Note: the PDK is modified. The flow below ran on ASAP7 with modified .lib files, in which the cells' delays, pin capacitances and power were randomly rescaled. The results are therefore not those of the original ASAP7. The other PDK files (.lef, .gds, wire RC) are unchanged.

## src/rtl/imem_line_buffer.sv

```systemverilog
// imem_line_buffer: single-line instruction buffer between the fetch stage and a
// slow burst memory. It answers hits in the same cycle. On a miss it stalls fetch
// and burst-fills one LINE_WORDS-word line, then answers from that line.
//
// Optional feature: define IMEM_ALIGN_CHK_EN to flag misaligned fetch addresses
// on imem_misalign instead of serving them. With the macro undefined the buffer
// is word-addressed and imem_misalign is tied low.
//
// Ports:
//   clk, rst       clock; asynchronous active-high reset
//   imem_addr      fetch byte address (PC)
//   imem_data      instruction word; valid when imem_stall is low
//   imem_stall     high while imem_data is not valid; fetch holds PC
//   flush          one-cycle pulse that invalidates the line
//   mem_req        burst request, held high until the last beat is accepted
//   mem_addr       line-aligned burst base address
//   mem_ack        one beat accepted this cycle, mem_rdata valid
//   mem_rdata      burst data, ascending word order
//   imem_misalign  misaligned fetch flag (IMEM_ALIGN_CHK_EN builds only)
module imem_line_buffer #(
    parameter int unsigned LINE_WORDS = 4,
    parameter logic [31:0] RESET_ADDR = 32'h0000_0000
) (
    input  logic        clk,
    input  logic        rst,
    input  logic [31:0] imem_addr,
    output logic [31:0] imem_data,
    output logic        imem_stall,
    input  logic        flush,
    output logic        mem_req,
    output logic [31:0] mem_addr,
    input  logic        mem_ack,
    input  logic [31:0] mem_rdata,
    output logic        imem_misalign
);

    localparam int unsigned IDX_W = $clog2(LINE_WORDS);
    localparam int unsigned OFF_W = 2 + IDX_W;
    localparam int unsigned TAG_W = 32 - OFF_W;

    typedef enum logic {
        IDLE = 1'b0,
        FILL = 1'b1
    } state_t;

    state_t           state;
    state_t           state_next;
    logic [TAG_W-1:0] tag;
    logic             valid;
    logic             flush_pend;
    logic [IDX_W-1:0] beat;
    logic [31:0]      words [LINE_WORDS];

    logic [TAG_W-1:0] addr_tag;
    logic [IDX_W-1:0] addr_idx;
    logic             hit;
    logic             misalign;
    logic             start_fill;
    logic             last_ack;

    assign addr_tag = imem_addr[31:OFF_W];
    assign addr_idx = imem_addr[OFF_W-1:2];
    assign hit      = valid && (state == IDLE) && (addr_tag == tag);

    // Misalignment is only meaningful while the buffer can answer (IDLE).
`ifdef IMEM_ALIGN_CHK_EN
    assign misalign = (state == IDLE) && (imem_addr[1:0] != 2'b00);
`else
    logic unused_byte_offset;
    assign unused_byte_offset = ^imem_addr[1:0];
    assign misalign = 1'b0;
`endif

    // State register.
    always_ff @(posedge clk or posedge rst) begin
        if (rst) begin
            state <= IDLE;
        end else begin
            state <= state_next;
        end
    end

    // Next state plus the combinational fetch-side response.
    always_comb begin
        state_next    = state;
        start_fill    = 1'b0;
        last_ack      = 1'b0;
        imem_stall    = 1'b1;
        imem_data     = 32'h0000_0000;
        imem_misalign = misalign;
        case (state)
            IDLE: begin
                if (misalign) begin
                    imem_stall = 1'b0;
                end else if (hit) begin
                    imem_stall = 1'b0;
                    imem_data  = words[addr_idx];
                end else begin
                    start_fill = 1'b1;
                    state_next = FILL;
                end
            end
            FILL: begin
                if (mem_ack && (beat == IDX_W'(LINE_WORDS - 1))) begin
                    last_ack   = 1'b1;
                    state_next = IDLE;
                end
            end
            default: state_next = IDLE;
        endcase
    end

    // Line control: request, base address, beat counter, tag and validity.
    always_ff @(posedge clk or posedge rst) begin
        if (rst) begin
            valid      <= 1'b0;
            flush_pend <= 1'b0;
            beat       <= '0;
            mem_req    <= 1'b0;
            mem_addr   <= RESET_ADDR;
            tag        <= '0;
        end else begin
            if (start_fill) begin
                mem_req    <= 1'b1;
                mem_addr   <= {addr_tag, OFF_W'(0)};
                beat       <= '0;
                valid      <= 1'b0;
                flush_pend <= 1'b0;
            end else if ((state == IDLE) && flush) begin
                valid <= 1'b0;
            end
            if (state == FILL) begin
                // A flush mid-burst cannot abort it; remember it so the line
                // is not marked valid when the burst finishes.
                if (flush) begin
                    flush_pend <= 1'b1;
                end
                if (mem_ack) begin
                    beat <= beat + IDX_W'(1);
                end
                if (last_ack) begin
                    mem_req    <= 1'b0;
                    tag        <= mem_addr[31:OFF_W];
                    valid      <= !flush_pend && !flush;
                    flush_pend <= 1'b0;
                end
            end
        end
    end

    // Line storage; contents are qualified by valid, so no reset is needed.
    always_ff @(posedge clk) begin
        if ((state == FILL) && mem_ack) begin
            words[beat] <= mem_rdata;
        end
    end

endmodule
```

## config.mk

```make
export PLATFORM = asap7
export DESIGN_NAME = imem_line_buffer
export DESIGN_NICKNAME = d
export VERILOG_FILES = /design/src/rtl/imem_line_buffer.sv
export SDC_FILE = /design/constraint.sdc
export NUM_CORES = 1
export LEC_CHECK = 0
export BUFFER_PORTS_ARGS = -buffer_cell BUFx3_ASAP7_75t_R
export CAP_MARGIN = 0
export CORE_MARGIN = 2
export CORE_UTILIZATION = 55
export CORNER = TC
export DETAILED_ROUTE_END_ITERATION = 8
export GPL_TIMING_DRIVEN = 0
export PLACE_DENSITY = 0.87
export SLEW_MARGIN = 20
export SYNTH_ARGS = -nofsm -noshare
export SYNTH_HDL_FRONTEND = slang
export SYNTH_SLANG_ARGS = --single-unit
export TC_NLDM_LIB_FILES = /design/modified/asap7sc7p5t_AO_RVT_TT_nldm_211120.lib /design/modified/asap7sc7p5t_INVBUF_RVT_TT_nldm_220122.lib /design/modified/asap7sc7p5t_OA_RVT_TT_nldm_211120.lib /design/modified/asap7sc7p5t_SIMPLE_RVT_TT_nldm_211120.lib /design/modified/asap7sc7p5t_SEQ_RVT_TT_nldm_220123.lib
export TNS_END_PERCENT = 5
```

## constraint.sdc

```tcl
# times in ps, capacitances in fF
create_clock -name clk -period 850 [get_ports clk]
set_input_delay 85 -clock clk [delete_from_list [all_inputs] [get_ports clk]]
set_output_delay 85 -clock clk [all_outputs]
set_load 2 [all_outputs]
```

## asap7_excerpts/config.mk

```make
# From asap7/config.mk (excerpt)
# The design's config.mk overrides what is set with ?=.
export DONT_USE_CELLS          = *x1p*_ASAP7* *xp*_ASAP7*
export DONT_USE_CELLS          += SDF* ICG*
export MIN_ROUTING_LAYER       ?= M2
export MIN_CLK_ROUTING_LAYER   ?= M4
export MAX_ROUTING_LAYER       ?= M7
```

## asap7_excerpts/tech.lef

```lef
# From asap7/lef/asap7_tech_1x_201209.lef (excerpt)
LAYER M1
  TYPE ROUTING ;
  DIRECTION VERTICAL ;
  PITCH 0.036 ;
  WIDTH 0.018 ;
END M1
LAYER M2
  TYPE ROUTING ;
  DIRECTION HORIZONTAL ;
  WIDTH 0.018 ;
  PITCH 0.045 0.036 ;
END M2
LAYER M3
  TYPE ROUTING ;
  DIRECTION VERTICAL ;
  PITCH 0.036 ;
  WIDTH 0.018 ;
END M3
LAYER M4
  TYPE ROUTING ;
  DIRECTION HORIZONTAL ;
  PITCH 0.048 ;
  WIDTH 0.024 ;
END M4
LAYER M5
  TYPE ROUTING ;
  DIRECTION VERTICAL ;
  PITCH 0.048 ;
  WIDTH 0.024 ;
END M5
LAYER M6
  TYPE ROUTING ;
  DIRECTION HORIZONTAL ;
  PITCH 0.064 ;
  WIDTH 0.032 ;
END M6
LAYER M7
  TYPE ROUTING ;
  DIRECTION VERTICAL ;
  PITCH 0.064 ;
  WIDTH 0.032 ;
  TYPE ROUTING ;
  DIRECTION VERTICAL ;
END M7
# From asap7/lef/asap7sc7p5t_28_R_1x_220121a.lef (excerpt)
SITE asap7sc7p5t
  CLASS CORE ;
  SIZE 0.054 BY 0.270 ;
END asap7sc7p5t
```

## asap7_excerpts/setRC.tcl

```tcl
# From asap7/setRC.tcl (excerpt)
# kohm/um and fF/um, for estimates until the routed wires are extracted.
set_layer_rc -layer M2 -resistance 4.62311E-02 -capacitance 1.84542E-01
set_layer_rc -layer M3 -resistance 3.63251E-02 -capacitance 1.53955E-01
set_layer_rc -layer M4 -resistance 2.03083E-02 -capacitance 1.89434E-01
set_layer_rc -layer M5 -resistance 1.93005E-02 -capacitance 1.71593E-01
set_layer_rc -layer M6 -resistance 1.18619E-02 -capacitance 1.76146E-01
set_layer_rc -layer M7 -resistance 1.25311E-02 -capacitance 1.47030E-01
set_wire_rc -signal -resistance 3.23151E-02 -capacitance 1.73323E-01
set_wire_rc -clock -resistance 5.13971E-02 -capacitance 1.44549E-01
```

## asap7_excerpts/modified/cells.lib

```liberty
/* modified .lib: these are not the original PDK's values */
/* An excerpt, not the whole library; the values are the modified ones that the flow read. Cells:
   for some kinds of gate, the type with the most total area after synthesis. Some cells of the
   worst setup path after synthesis are included. Delay tables are given for some arcs of that path,
   cut to the rows and columns near its slews and loads. Where several tables fit an arc's edges,
   the slowest sets its delay; tables that set no delay on this path are left out. The other tables
   are samples, cut to their first index points. Units and nominal conditions, the same in each
   file, are given once. Other cells, attributes and tables are omitted. */
/* /design/modified/asap7sc7p5t_AO_RVT_TT_nldm_211120.lib (modified) */
library (asap7sc7p5t_AO_RVT_TT_nldm_211120) {
  delay_model : table_lookup;
  capacitive_load_unit (1,ff);
  leakage_power_unit : "1pW";
  time_unit : "1ps";
  voltage_unit : "1V";
  nom_voltage : 0.7;
  lu_table_template (delay_template_7x7_x1) {
    variable_1 : input_net_transition;
    variable_2 : total_output_net_capacitance;
  }
  cell (AO21x1_ASAP7_75t_R) {
    area : 0.08748;
    leakage_power () {
      value : 180.786;
    }
    pin (Y) {
      direction : output;
      function : "(A1 * A2) + (B)";
      timing () {
        related_pin : "A1";
        timing_sense : positive_unate;
        timing_type : combinational;
        cell_rise (delay_template_7x7_x1) {
          index_1 ("5, 10, 20");
          index_2 ("0.72, 1.44, 2.88");
          values ( \
            "15.6505, 18.7223, 24.3041", \
            "16.6904, 19.7607, 25.3374", \
            "18.6007, 21.6742, 27.2622" \
          );
        }
      }
    }
    pin (A1) {
      direction : input;
      capacitance : 0.539344;
    }
    pin (A2) {
      direction : input;
      capacitance : 0.552919;
    }
    pin (B) {
      direction : input;
      capacitance : 0.553615;
    }
  }
}
/* /design/modified/asap7sc7p5t_INVBUF_RVT_TT_nldm_220122.lib (modified) */
library (asap7sc7p5t_INVBUF_RVT_TT_nldm_211120) {
  lu_table_template (delay_template_7x7_x1) {
    variable_1 : input_net_transition;
    variable_2 : total_output_net_capacitance;
  }
  cell (BUFx2_ASAP7_75t_R) {
    area : 0.0729;
    leakage_power () {
      value : 124.148;
    }
    pin (Y) {
      direction : output;
      function : "A";
      timing () {
        related_pin : "A";
        timing_sense : positive_unate;
        timing_type : combinational;
        cell_rise (delay_template_7x7_x1) {
          index_1 ("20, 40, 80");
          index_2 ("2.88, 5.76, 11.52");
          values ( \
            "22.4532, 27.7509, 37.8751", \
            "27.3152, 32.6682, 42.8357", \
            "33.8694, 39.2612, 49.4834" \
          );
        }
      }
    }
    pin (A) {
      direction : input;
      capacitance : 0.619764;
    }
  }
  cell (INVx1_ASAP7_75t_R) {
    area : 0.04374;
    leakage_power () {
      value : 52.182;
    }
    pin (Y) {
      direction : output;
      function : "!A";
      timing () {
        related_pin : "A";
        timing_sense : negative_unate;
        timing_type : combinational;
        cell_rise (delay_template_7x7_x1) {
          index_1 ("5, 10, 20");
          index_2 ("0.72, 1.44, 2.88");
          values ( \
            "7.66694, 10.9238, 17.2888", \
            "9.65629, 12.8936, 19.2173", \
            "12.8685, 16.9481, 23.4927" \
          );
        }
      }
    }
    pin (A) {
      direction : input;
      capacitance : 0.607529;
    }
  }
}
/* /design/modified/asap7sc7p5t_OA_RVT_TT_nldm_211120.lib (modified) */
library (asap7sc7p5t_OA_RVT_TT_nldm_211120) {
  lu_table_template (delay_template_7x7_x1) {
    variable_1 : input_net_transition;
    variable_2 : total_output_net_capacitance;
  }
  power_lut_template (power_template_7x7_x1) {
    variable_1 : input_transition_time;
    variable_2 : total_output_net_capacitance;
  }
  cell (OA211x2_ASAP7_75t_R) {
    area : 0.11664;
    leakage_power () {
      value : 158.446;
    }
    pin (Y) {
      direction : output;
      function : "(A1 * B * C) + (A2 * B * C)";
      timing () {
        related_pin : "B";
        timing_sense : positive_unate;
        timing_type : combinational;
        when : "(A1 * !A2 * C)";
        cell_rise (delay_template_7x7_x1) {
          index_1 ("20, 40");
          index_2 ("1.44, 2.88, 5.76");
          values ( \
            "20.1639, 22.8963, 27.4606", \
            "23.2816, 25.9637, 30.554" \
          );
        }
      }
      internal_power () {
        related_pin : "C";
        when : "(!A1 * A2 * B)";
        rise_power (power_template_7x7_x1) {
          index_1 ("5, 10, 20");
          index_2 ("1.44, 2.88");
          values ( \
            "0.180626, 0.18656", \
            "0.178735, 0.184801", \
            "0.177387, 0.182989" \
          );
        }
      }
    }
    pin (A1) {
      direction : input;
      capacitance : 0.488092;
    }
    pin (A2) {
      direction : input;
      capacitance : 0.516908;
    }
    pin (B) {
      direction : input;
      capacitance : 0.393812;
    }
    pin (C) {
      direction : input;
      capacitance : 0.404454;
    }
  }
}
/* /design/modified/asap7sc7p5t_SIMPLE_RVT_TT_nldm_211120.lib (modified) */
library (asap7sc7p5t_SIMPLE_RVT_TT_nldm_211120) {
  lu_table_template (delay_template_7x7_x1) {
    variable_1 : input_net_transition;
    variable_2 : total_output_net_capacitance;
  }
  power_lut_template (power_template_7x7_x1) {
    variable_1 : input_transition_time;
    variable_2 : total_output_net_capacitance;
  }
  cell (AND4x1_ASAP7_75t_R) {
    area : 0.10206;
    leakage_power () {
      value : 86.6001;
    }
    pin (Y) {
      direction : output;
      function : "(A * B * C * D)";
      timing () {
        related_pin : "A";
        timing_sense : positive_unate;
        timing_type : combinational;
        cell_rise (delay_template_7x7_x1) {
          index_1 ("5, 10, 20");
          index_2 ("2.88, 5.76");
          values ( \
            "28.5422, 37.8569", \
            "29.3903, 38.7064", \
            "31.3733, 40.6932" \
          );
        }
      }
      timing () {
        related_pin : "D";
        timing_sense : positive_unate;
        timing_type : combinational;
        cell_rise (delay_template_7x7_x1) {
          index_1 ("5, 10, 20");
          index_2 ("0.72, 1.44");
          values ( \
            "22.4873, 25.6492", \
            "23.1776, 26.3392", \
            "24.3621, 27.5185" \
          );
        }
      }
    }
    pin (A) {
      direction : input;
      capacitance : 0.505427;
    }
    pin (B) {
      direction : input;
      capacitance : 0.469643;
    }
    pin (C) {
      direction : input;
      capacitance : 0.466908;
    }
    pin (D) {
      direction : input;
      capacitance : 0.482612;
    }
  }
  cell (AND5x1_ASAP7_75t_R) {
    area : 0.11664;
    pin (Y) {
      direction : output;
      function : "(A * B * C * D * E)";
      timing () {
        related_pin : "E";
        timing_sense : positive_unate;
        timing_type : combinational;
        cell_rise (delay_template_7x7_x1) {
          index_1 ("5, 10, 20");
          index_2 ("5.76, 11.52, 23.04");
          values ( \
            "46.0853, 63.9833, 98.6913", \
            "46.8288, 64.7213, 99.4323", \
            "48.0384, 65.9249, 100.629" \
          );
        }
      }
    }
    pin (A) {
      direction : input;
      capacitance : 0.438136;
    }
    pin (B) {
      direction : input;
      capacitance : 0.397513;
    }
    pin (C) {
      direction : input;
      capacitance : 0.396724;
    }
    pin (D) {
      direction : input;
      capacitance : 0.397947;
    }
    pin (E) {
      direction : input;
      capacitance : 0.42927;
    }
  }
  cell (NAND2x1_ASAP7_75t_R) {
    area : 0.08748;
    leakage_power () {
      value : 103.096;
    }
    pin (Y) {
      direction : output;
      function : "(!A) + (!B)";
      timing () {
        related_pin : "A";
        timing_sense : negative_unate;
        timing_type : combinational;
        cell_rise (delay_template_7x7_x1) {
          index_1 ("5, 10, 20");
          index_2 ("0.72, 1.44");
          values ( \
            "10.896, 14.0084", \
            "12.6971, 15.9117", \
            "16.5382, 19.6922" \
          );
        }
      }
      internal_power () {
        related_pin : "B";
        rise_power (power_template_7x7_x1) {
          index_1 ("5, 10, 20");
          index_2 ("0.72, 1.44");
          values ( \
            "0.182261, 0.189512", \
            "0.175091, 0.180771", \
            "0.167998, 0.17232" \
          );
        }
      }
    }
    pin (A) {
      direction : input;
      capacitance : 1.20802;
    }
    pin (B) {
      direction : input;
      capacitance : 1.2082;
    }
  }
  cell (NOR2x1_ASAP7_75t_R) {
    area : 0.08748;
    leakage_power () {
      value : 133.762;
    }
    pin (Y) {
      direction : output;
      function : "(!A * !B)";
      timing () {
        related_pin : "A";
        timing_sense : negative_unate;
        timing_type : combinational;
        cell_rise (delay_template_7x7_x1) {
          index_1 ("5, 10");
          index_2 ("0.72, 1.44");
          values ( \
            "8.26157, 10.759", \
            "9.60001, 12.1172" \
          );
        }
      }
    }
    pin (A) {
      direction : input;
      capacitance : 0.941278;
    }
    pin (B) {
      direction : input;
      capacitance : 0.956149;
    }
  }
  cell (OR4x1_ASAP7_75t_R) {
    area : 0.10206;
    leakage_power () {
      value : 74.6146;
    }
    pin (Y) {
      direction : output;
      function : "(A) + (B) + (C) + (D)";
      timing () {
        related_pin : "A";
        timing_sense : positive_unate;
        timing_type : combinational;
        cell_rise (delay_template_7x7_x1) {
          index_1 ("5, 10");
          index_2 ("0.72, 1.44, 2.88");
          values ( \
            "8.90769, 10.9311, 14.7742", \
            "10.0263, 12.0401, 15.8869" \
          );
        }
      }
    }
    pin (A) {
      direction : input;
      capacitance : 0.57829;
    }
    pin (B) {
      direction : input;
      capacitance : 0.535299;
    }
    pin (C) {
      direction : input;
      capacitance : 0.531344;
    }
    pin (D) {
      direction : input;
      capacitance : 0.550215;
    }
  }
  cell (TIEHIx1_ASAP7_75t_R) {
    area : 0.04374;
    leakage_power () {
      value : 1.21003;
    }
    pin (H) {
      direction : output;
      function : "1";
    }
  }
  cell (XOR2x2_ASAP7_75t_R) {
    area : 0.16038;
    leakage_power () {
      value : 263.225;
    }
    pin (Y) {
      direction : output;
      function : "(A * !B) + (!A * B)";
      timing () {
        related_pin : "B";
        timing_sense : negative_unate;
        timing_type : combinational;
        when : "A";
        cell_rise (delay_template_7x7_x1) {
          index_1 ("20, 40, 80, 160");
          index_2 ("1.44, 2.88");
          values ( \
            "33.9655, 37.3766", \
            "39.2541, 42.7244", \
            "46.8014, 50.2106", \
            "57.5516, 60.9844" \
          );
        }
      }
    }
    pin (A) {
      direction : input;
      capacitance : 1.01292;
    }
    pin (B) {
      direction : input;
      capacitance : 1.06923;
    }
  }
}
/* /design/modified/asap7sc7p5t_SEQ_RVT_TT_nldm_220123.lib (modified) */
library (asap7sc7p5t_SEQ_RVT_TT_nldm_220123) {
  lu_table_template (delay_template_7x7) {
    variable_1 : input_net_transition;
    variable_2 : total_output_net_capacitance;
  }
  power_lut_template (passive_power_template_7x1) {
    variable_1 : input_transition_time;
  }
  cell (DFFASRHQNx1_ASAP7_75t_R) {
    area : 0.37908;
    pin (QN) {
      direction : output;
      function : "IQN";
      timing () {
        related_pin : "CLK";
        timing_sense : non_unate;
        timing_type : rising_edge;
        cell_fall (delay_template_7x7) {
          index_1 ("5, 10");
          index_2 ("2.88, 5.76");
          values ( \
            "84.0201, 100.807", \
            "86.1818, 102.968" \
          );
        }
      }
    }
    pin (CLK) {
      direction : input;
      capacitance : 0.536963;
    }
    pin (D) {
      direction : input;
      capacitance : 0.651548;
    }
    pin (RESETN) {
      direction : input;
      capacitance : 0.858156;
    }
    pin (SETN) {
      direction : input;
      capacitance : 1.25216;
    }
    ff (IQN,IQNN) {
      clear : "!SETN";
      clocked_on : "CLK";
      next_state : "!D";
      preset : "!RESETN";
    }
  }
  cell (DFFHQNx1_ASAP7_75t_R) {
    area : 0.2916;
    leakage_power () {
      value : 365.282;
    }
    pin (QN) {
      direction : output;
      function : "IQN";
    }
    pin (CLK) {
      direction : input;
      capacitance : 0.550694;
      internal_power () {
        when : "(!D * !QN)";
        fall_power (passive_power_template_7x1) {
          index_1 ("5, 10");
          values ( \
            "0.642697, 0.638854" \
          );
        }
      }
    }
    pin (D) {
      direction : input;
      capacitance : 0.648234;
    }
    ff (IQN,IQNN) {
      clocked_on : "CLK";
      next_state : "!D";
    }
  }
}
```

# results with the modified .lib
# Word-level counts from Yosys, hierarchy flattened

Memory sizes are Yosys's and may differ from the RTL's.
Index checks and enable logic that the tools add are counted.
Widths: inputs -> output; s select.

Add/subtract/negate cells: 1
Equality and inequality tests: 2
Multiplexer cells: 25
Bitwise gates (word level): 1
Reductions and logical operators: 9

Operators with widths:

| operator            | number |
|---|---|
| $mux 32             | 2 |
| $eq 28x28->1        | 1 |
| $mux 1              | 19 |
| $logic_and 1x1->1   | 6 |
| $mux 2              | 3 |
| $add 2x1->2 const B | 1 |
| $eq 2x2->1 const B  | 1 |
| $logic_not 1->1     | 2 |
| $pmux 1 s2          | 1 |
| $reduce_and 2->1    | 1 |
| $not 1->1           | 1 |

Bits in registers: 62
RAM bits: 128
Bits of input ports: 68
Word-level logic and storage cells: 46
Memories kept: 1

Memories:

| name  | words | width | rd ports | clocked after memory_dff | write ports | line | source |
|---|---|---|---|---|---|---|---|
| words | 4     | 32    | 1        | 0                        | 1           | 52   | `logic [31:0] words [LINE_WORDS];` |

# Longest topological paths before layout

Word-level depth: 9
Mapped depth: 7
Mapped depth without buffers: 5

# Worst setup path after synthesis

OpenSTA, ideal clock, no wires.

Path type: register to output
Start point: register tag[10]
End point: output port imem_data[22]
Data arrival time: 256.7 ps
Data required time: 765.0 ps
Slack: 508.3 ps
Cell stages (with the launch flop): 7
Buffers on the path: 1
Cell sequence: DFFASRHQNx1 > XOR2x2 > AND4x1 > AND5x1 > AND4x1 > BUFx2 > OA211x2

Cells in the longest elaborated chain, start to end: 4

RTL lines:

| what                   | line | source |
|---|---|---|
| start, declared        | 48   | `logic [TAG_W-1:0] tag;` |
| start signal, assigned | 143  | `tag <= mem_addr[31:OFF_W];` |
| $eq 28x28->1           | 63   | `assign hit = valid && (state == IDLE) && (addr_tag == tag);` |
| $logic_and 1x1->1      | 63   |  |
| $mux 32                | 95   | `end else if (hit) begin` |
| $mux 32                | 91   | `case (state)` |
| end, declared          | 27   | `output logic [31:0] imem_data,` |

Every way passes these cells.

# Worst setup path after layout

Start point: register tag[15]
End point: output port imem_data[17]

The elaborated chain is that of the path after synthesis.

# The excerpt's cells in the synthesized netlist

Instances and area:

| cell             | number | area (µm²) |
|---|---|---|
| DFFHQNx1         | 128    | 37.325 |
| DFFASRHQNx1      | 62     | 23.503 |
| OA211x2          | 127    | 14.813 |
| NAND2x1          | 138    | 12.072 |
| NOR2x1           | 136    | 11.897 |
| AO21x1           | 131    | 11.460 |
| BUFx2            | 84     | 6.124 |
| INVx1            | 107    | 4.680 |
| OR4x1            | 30     | 3.062 |
| XOR2x2           | 11     | 1.764 |
| AND4x1           | 9      | 0.919 |
| AND5x1           | 7      | 0.816 |
| TIEHIx1          | 1      | 0.044 |
| other types (20) | 138    | 14.318 |
| all cells        | 1109   | 142.797 |

# Cell delays on the worst setup path before layout

OpenSTA, ideal clock, no wires.

Path type: register to output
Launch clock arrival: 0.0 ps

Arcs:

| cell        | pins      | transitions  | slew at the input (ps) | load capacitance (fF) | cell delay (ps) | output arrival (ps) |
|---|---|---|---|---|---|---|
| DFFASRHQNx1 | CLK -> QN | rise -> fall | 0.0                    | 3.60                  | 86.1            | 86.1 |
| XOR2x2      | B -> Y    | fall -> rise | 53.4                   | 0.48                  | 39.5            | 125.5 |
| AND4x1      | D -> Y    | rise -> rise | 8.5                    | 0.43                  | 21.7            | 147.2 |
| AND5x1      | E -> Y    | rise -> rise | 9.2                    | 0.50                  | 30.4            | 177.6 |
| AND4x1      | A -> Y    | rise -> rise | 11.3                   | 3.04                  | 30.2            | 207.8 |
| BUFx2       | A -> Y    | rise -> rise | 26.0                   | 4.75                  | 27.4            | 235.2 |
| OA211x2     | B -> Y    | rise -> rise | 21.9                   | 2.00                  | 21.5            | 256.7 |

Data arrival time: 256.7 ps
Data required time: 765.0 ps
Slack: 508.3 ps

# results with the modified .lib
==> flow_summary.ini <==
[clock_network]
cts_buffer_depth = 2
total_setup_buffers_inserted_after_cts = 0
clk_latency_worst_skew_pair_ps = 83
tritoncts = built
ctsRootBufferMaster = BUFx4
worst_setup_hold_path_clk_slew_ps = 22
ctsHtreeMaxLevel = 4
cts-buffers-inserted = 17
cts_sinks = 190

[setup_path]
path_max_fanout = 10
sort_of_element_at_the_start_of_the_critical_path = flip-flop
rr_startpoint = tag[16]
max_stage_delay_cell_worst_path = DFFASRHQNx1
end_kind = output pin
critical_path.top_delay_family = simple AND/OR/NAND/NOR gates
critical_path_buf_inv_count = 2
cp_common_cell = AND5x1
worst_path_largest_cell_delay_ps = 108
crit_required_ps = 765
crit_type = flip-flop to output pin
critical_path.cell_chain = NAND2x1 > AND5x1 > AND5x1 > AND4x1 > BUFx2 > OA211x2 > BUFx3
timing.rr.end = mem_addr[29]
cp.arrival_ps = 395
worst-r2r-setup-slack_ps = 541
r2r_cell_count = 6

[logic_synthesis]
yosys.area.top_type_share = 0.261
synth_seq_cells = 190
leading_area_contributor_after_synthesis = DFFHQNx1
post_synth_inst_count = 1109
postSynthAreaPerCell_um2 = 0.129
synth_top_cells_by_area = DFFHQNx1, DFFASRHQNx1, OA211x2
number_of_unique_standard_cell_types_used_by_synthesis = 33
synth-seq-area-share = 0.426
post_synth_instance_area_um2 = 143
synthesis.yosys.warnings = 1

[power]
power.share.clock = 0.161
p_sw_frac = 0.345
fin_total_pwr_mw = 1.50
share_comb_of_total_power = 0.385
cellPowerDensity_nw_per_um2 = 8910
seq_power_share = 0.454
peakVddDrop_mv = 4.06
power_switching_mw = 0.518
p_leak_nw = 165
cell_internal_power_dissipation_mw = 0.983

[final_layout]
ratio_of_cells_with_drive_above_1_in_the_final_layout = 0.349
syn_to_final_growth_pct = 17.9
number_of_diodes = 0
layout.nets = 1390

[drt]
routed_via_density = 7.54
detail-route-antenna-nets = 0
num_vias = 10951
drt_first_pass_iters = 4
average_routed_wire_per_standard_cell_um = 2.31
drc = 0
postRouteWirelength_um = 3350
detailedRoute.firstIterationViolations = 357

[sta]
setup_viol = 0
fin_tns_setup_ps = 0
worst_margin_slew_ps = 86.7
post-route-period-util = 0.565
timing.max_slew.rel_slack = 0.729
timing.fmax_ghz = 2.08
grt_setup_unrepaired = false
finClkSkew_ps = 7.83
finalMaxSlewViolations = 0
timing.final.crit_period_ps = 480
hold_viol = 0

[grt]
largest_net_degree_at_the_start_of_global_routing = 30
grt_first_pass_wirelength_um = 5160
globalRouteOverflowTotal = 0
vias_in_the_first_global_route = 9871
grt_util_all_layers = 0.0972

[floorplanning]
core_region_area_um2 = 255
die_h_um = 20.1
rows = 59
design.die.area_um2 = 405
start_util = 0.559
fp.dieW_um = 20.1
i_o_pins = 135

[run]
max-cap-violations = 0

[placement]
routability_congestion = 0.608
dp_hpwl_um = 2460
placement.io_buffers = 126

[run_status]
run_status = finished, final reports clean

[hold_path]
min-delay-path-class = input pin to asynchronous set/reset pin
cells in the mapped netlist:
master,instances
DFFASRHQNx1,62
OR2x2,33
TIEHIx1,1
AO22x1,2
NAND3x1,1
AOI22x1,2
AO32x1,1
BUFx6f,3
AND2x2,6
AND4x1,9
AOI221x1,2
OA211x2,127
TIELOx1,1
OR5x1,2
INVx1,107
BUFx2,84
OR4x1,30
AOI21x1,1
XNOR2x2,1
AO22x2,2
AND5x1,7
AO21x1,131
NOR2x1,136
OAI22x1,5
XOR2x2,11
DFFHQNx1,128
NAND2x1,138
OA22x2,5
BUFx3,3
OA21x2,29
AND3x1,5
OR3x1,29
AO221x1,5
cell usage in the layout, fill, tap and decap left out, types with 6 or more instances in the layout:
cell type | synthesis | routed
BUFx10 | 0 | 16
BUFx3 | 3 | 129
TIEHIx1 | 1 | 62
NAND2x1 | 138 | 138
NOR2x1 | 136 | 136
BUFx2 | 84 | 85
DFFASRHQNx1 | 62 | 62
OR3x1 | 29 | 29
OA21x2 | 29 | 29
DFFHQNx1 | 128 | 128
OR4x1 | 30 | 30
AND5x1 | 7 | 7
AND2x2 | 6 | 6
AND4x1 | 9 | 9
XOR2x2 | 11 | 11
OA211x2 | 127 | 127
AO21x1 | 131 | 131
OR2x2 | 33 | 33
INVx1 | 107 | 106
timing repair:
item | 4_1_cts | 5_1_grt
resized for setup | 0 | 0
endpoints found under the hold margin | 8 | 0
hold buffers | 1 | 0
worst max-delay path by stage:
| stage | startpoint | end | cells past startpoint |
|---|---|---|---|
| floorplan | tag[10] | imem_data[22] | 6 |
| global placement | tag[15] | imem_data[17] | 7 |
| detailed placement | imem_addr[14] | imem_data[17] | 8 |
| CTS | tag[15] | imem_data[17] | 7 |
| global route | tag[15] | imem_data[17] | 7 |
| finish | tag[15] | imem_data[17] | 7 |
cells by family (layout without fill, tap and decap cells):
logic type	Yosys count	in the layout	share of synthesized area
AND/OR/NAND/NOR	396	396	0.249
AO/OA/AOI/OAI	312	312	0.230
XOR/XNOR	12	12	0.0135
flip-flops	190	190	0.426
other	2	67	0.000613
buffers and inverters	197	358	0.0806
power by group through the flow:
| stage | Sequential, mW | Combinational (mW) | Clock, mW |
|---|---|---|---|
| final | 0.681 | 0.578 | 0.242 |
| after global routing | 0.689 | 0.603 | 0.249 |
| after CTS | 0.681 | 0.576 | 0.242 |
| after detailed placement | 0.690 | 0.572 | 0 |
| after global placement | 0.689 | 0.563 | 0 |
| after floorplan | 0.679 | 0.484 | 0 |
registers in the layout, indices dropped and copies added (netlist names):
| signal | cells |
|---|---|
| tag | 28 |
| words | 128 |
| mem_req | 1 |
| flush_pend | 1 |
| state | 1 |
| valid | 1 |
| mem_addr | 28 |
| beat | 2 |
cell type report:
| cell class | count | area, µm² |
|---|---|---|
| multi-input cells | 720 | 70.4 |
| inverters | 107 | 4.71 |
| well taps | 118 | 3.44 |
| plain buffers | 90 | 6.82 |
| clock buffers | 17 | 3.37 |
| flip-flops and latches | 190 | 60.8 |
| tie cells | 67 | 2.93 |
| clock inverters | 15 | 4.24 |
| repair buffers | 129 | 11.7 |
| fillers | 1231 | 87.1 |
per-layer routing:
layer  part of all wire  GRT usage  vias to the layer above  routed length (µm)
M7                    0          0                        -                   0
M3                 0.49      0.201                      910                1640
M6              0.00030          0                        0                   1
M1                    -          -                     4109                   -
M4                 0.14     0.0304                      107                 457
M5                0.033     0.0226                        2                 110
M2                 0.34      0.219                     5823                1150
worst reg2reg max path, stage delays in order, from the launching register on:
cell	delay, ps
DFFASRHQNx1	96
AO22x1	36
OR5x1	39
NOR2x1	13
AND5x1	41
BUFx2	34
OA211x2	24
through the flow:
| step | util | setup WS (ps) | hold WS (ps) | instances | instance area, µm² |
|---|---|---|---|---|---|
| 2_1_floorplan | - | 508 | 75.0 | 1174 | 146 |
| 3_3_place_gp | 0.627 | 466 | 78.5 | 1418 | 160 |
| 3_5_place_dp | 0.629 | 463 | 78.7 | 1420 | 161 |
| 4_1_cts | 0.659 | 371 | 12.7 | 1453 | 168 |
| 5_1_grt | 0.659 | 358 | 9.34 | 1453 | 168 |
| 6_report | 0.659 | 370 | 10.9 | 1453 | 168 |
No activity file was read; power rests on OpenSTA's default activity.
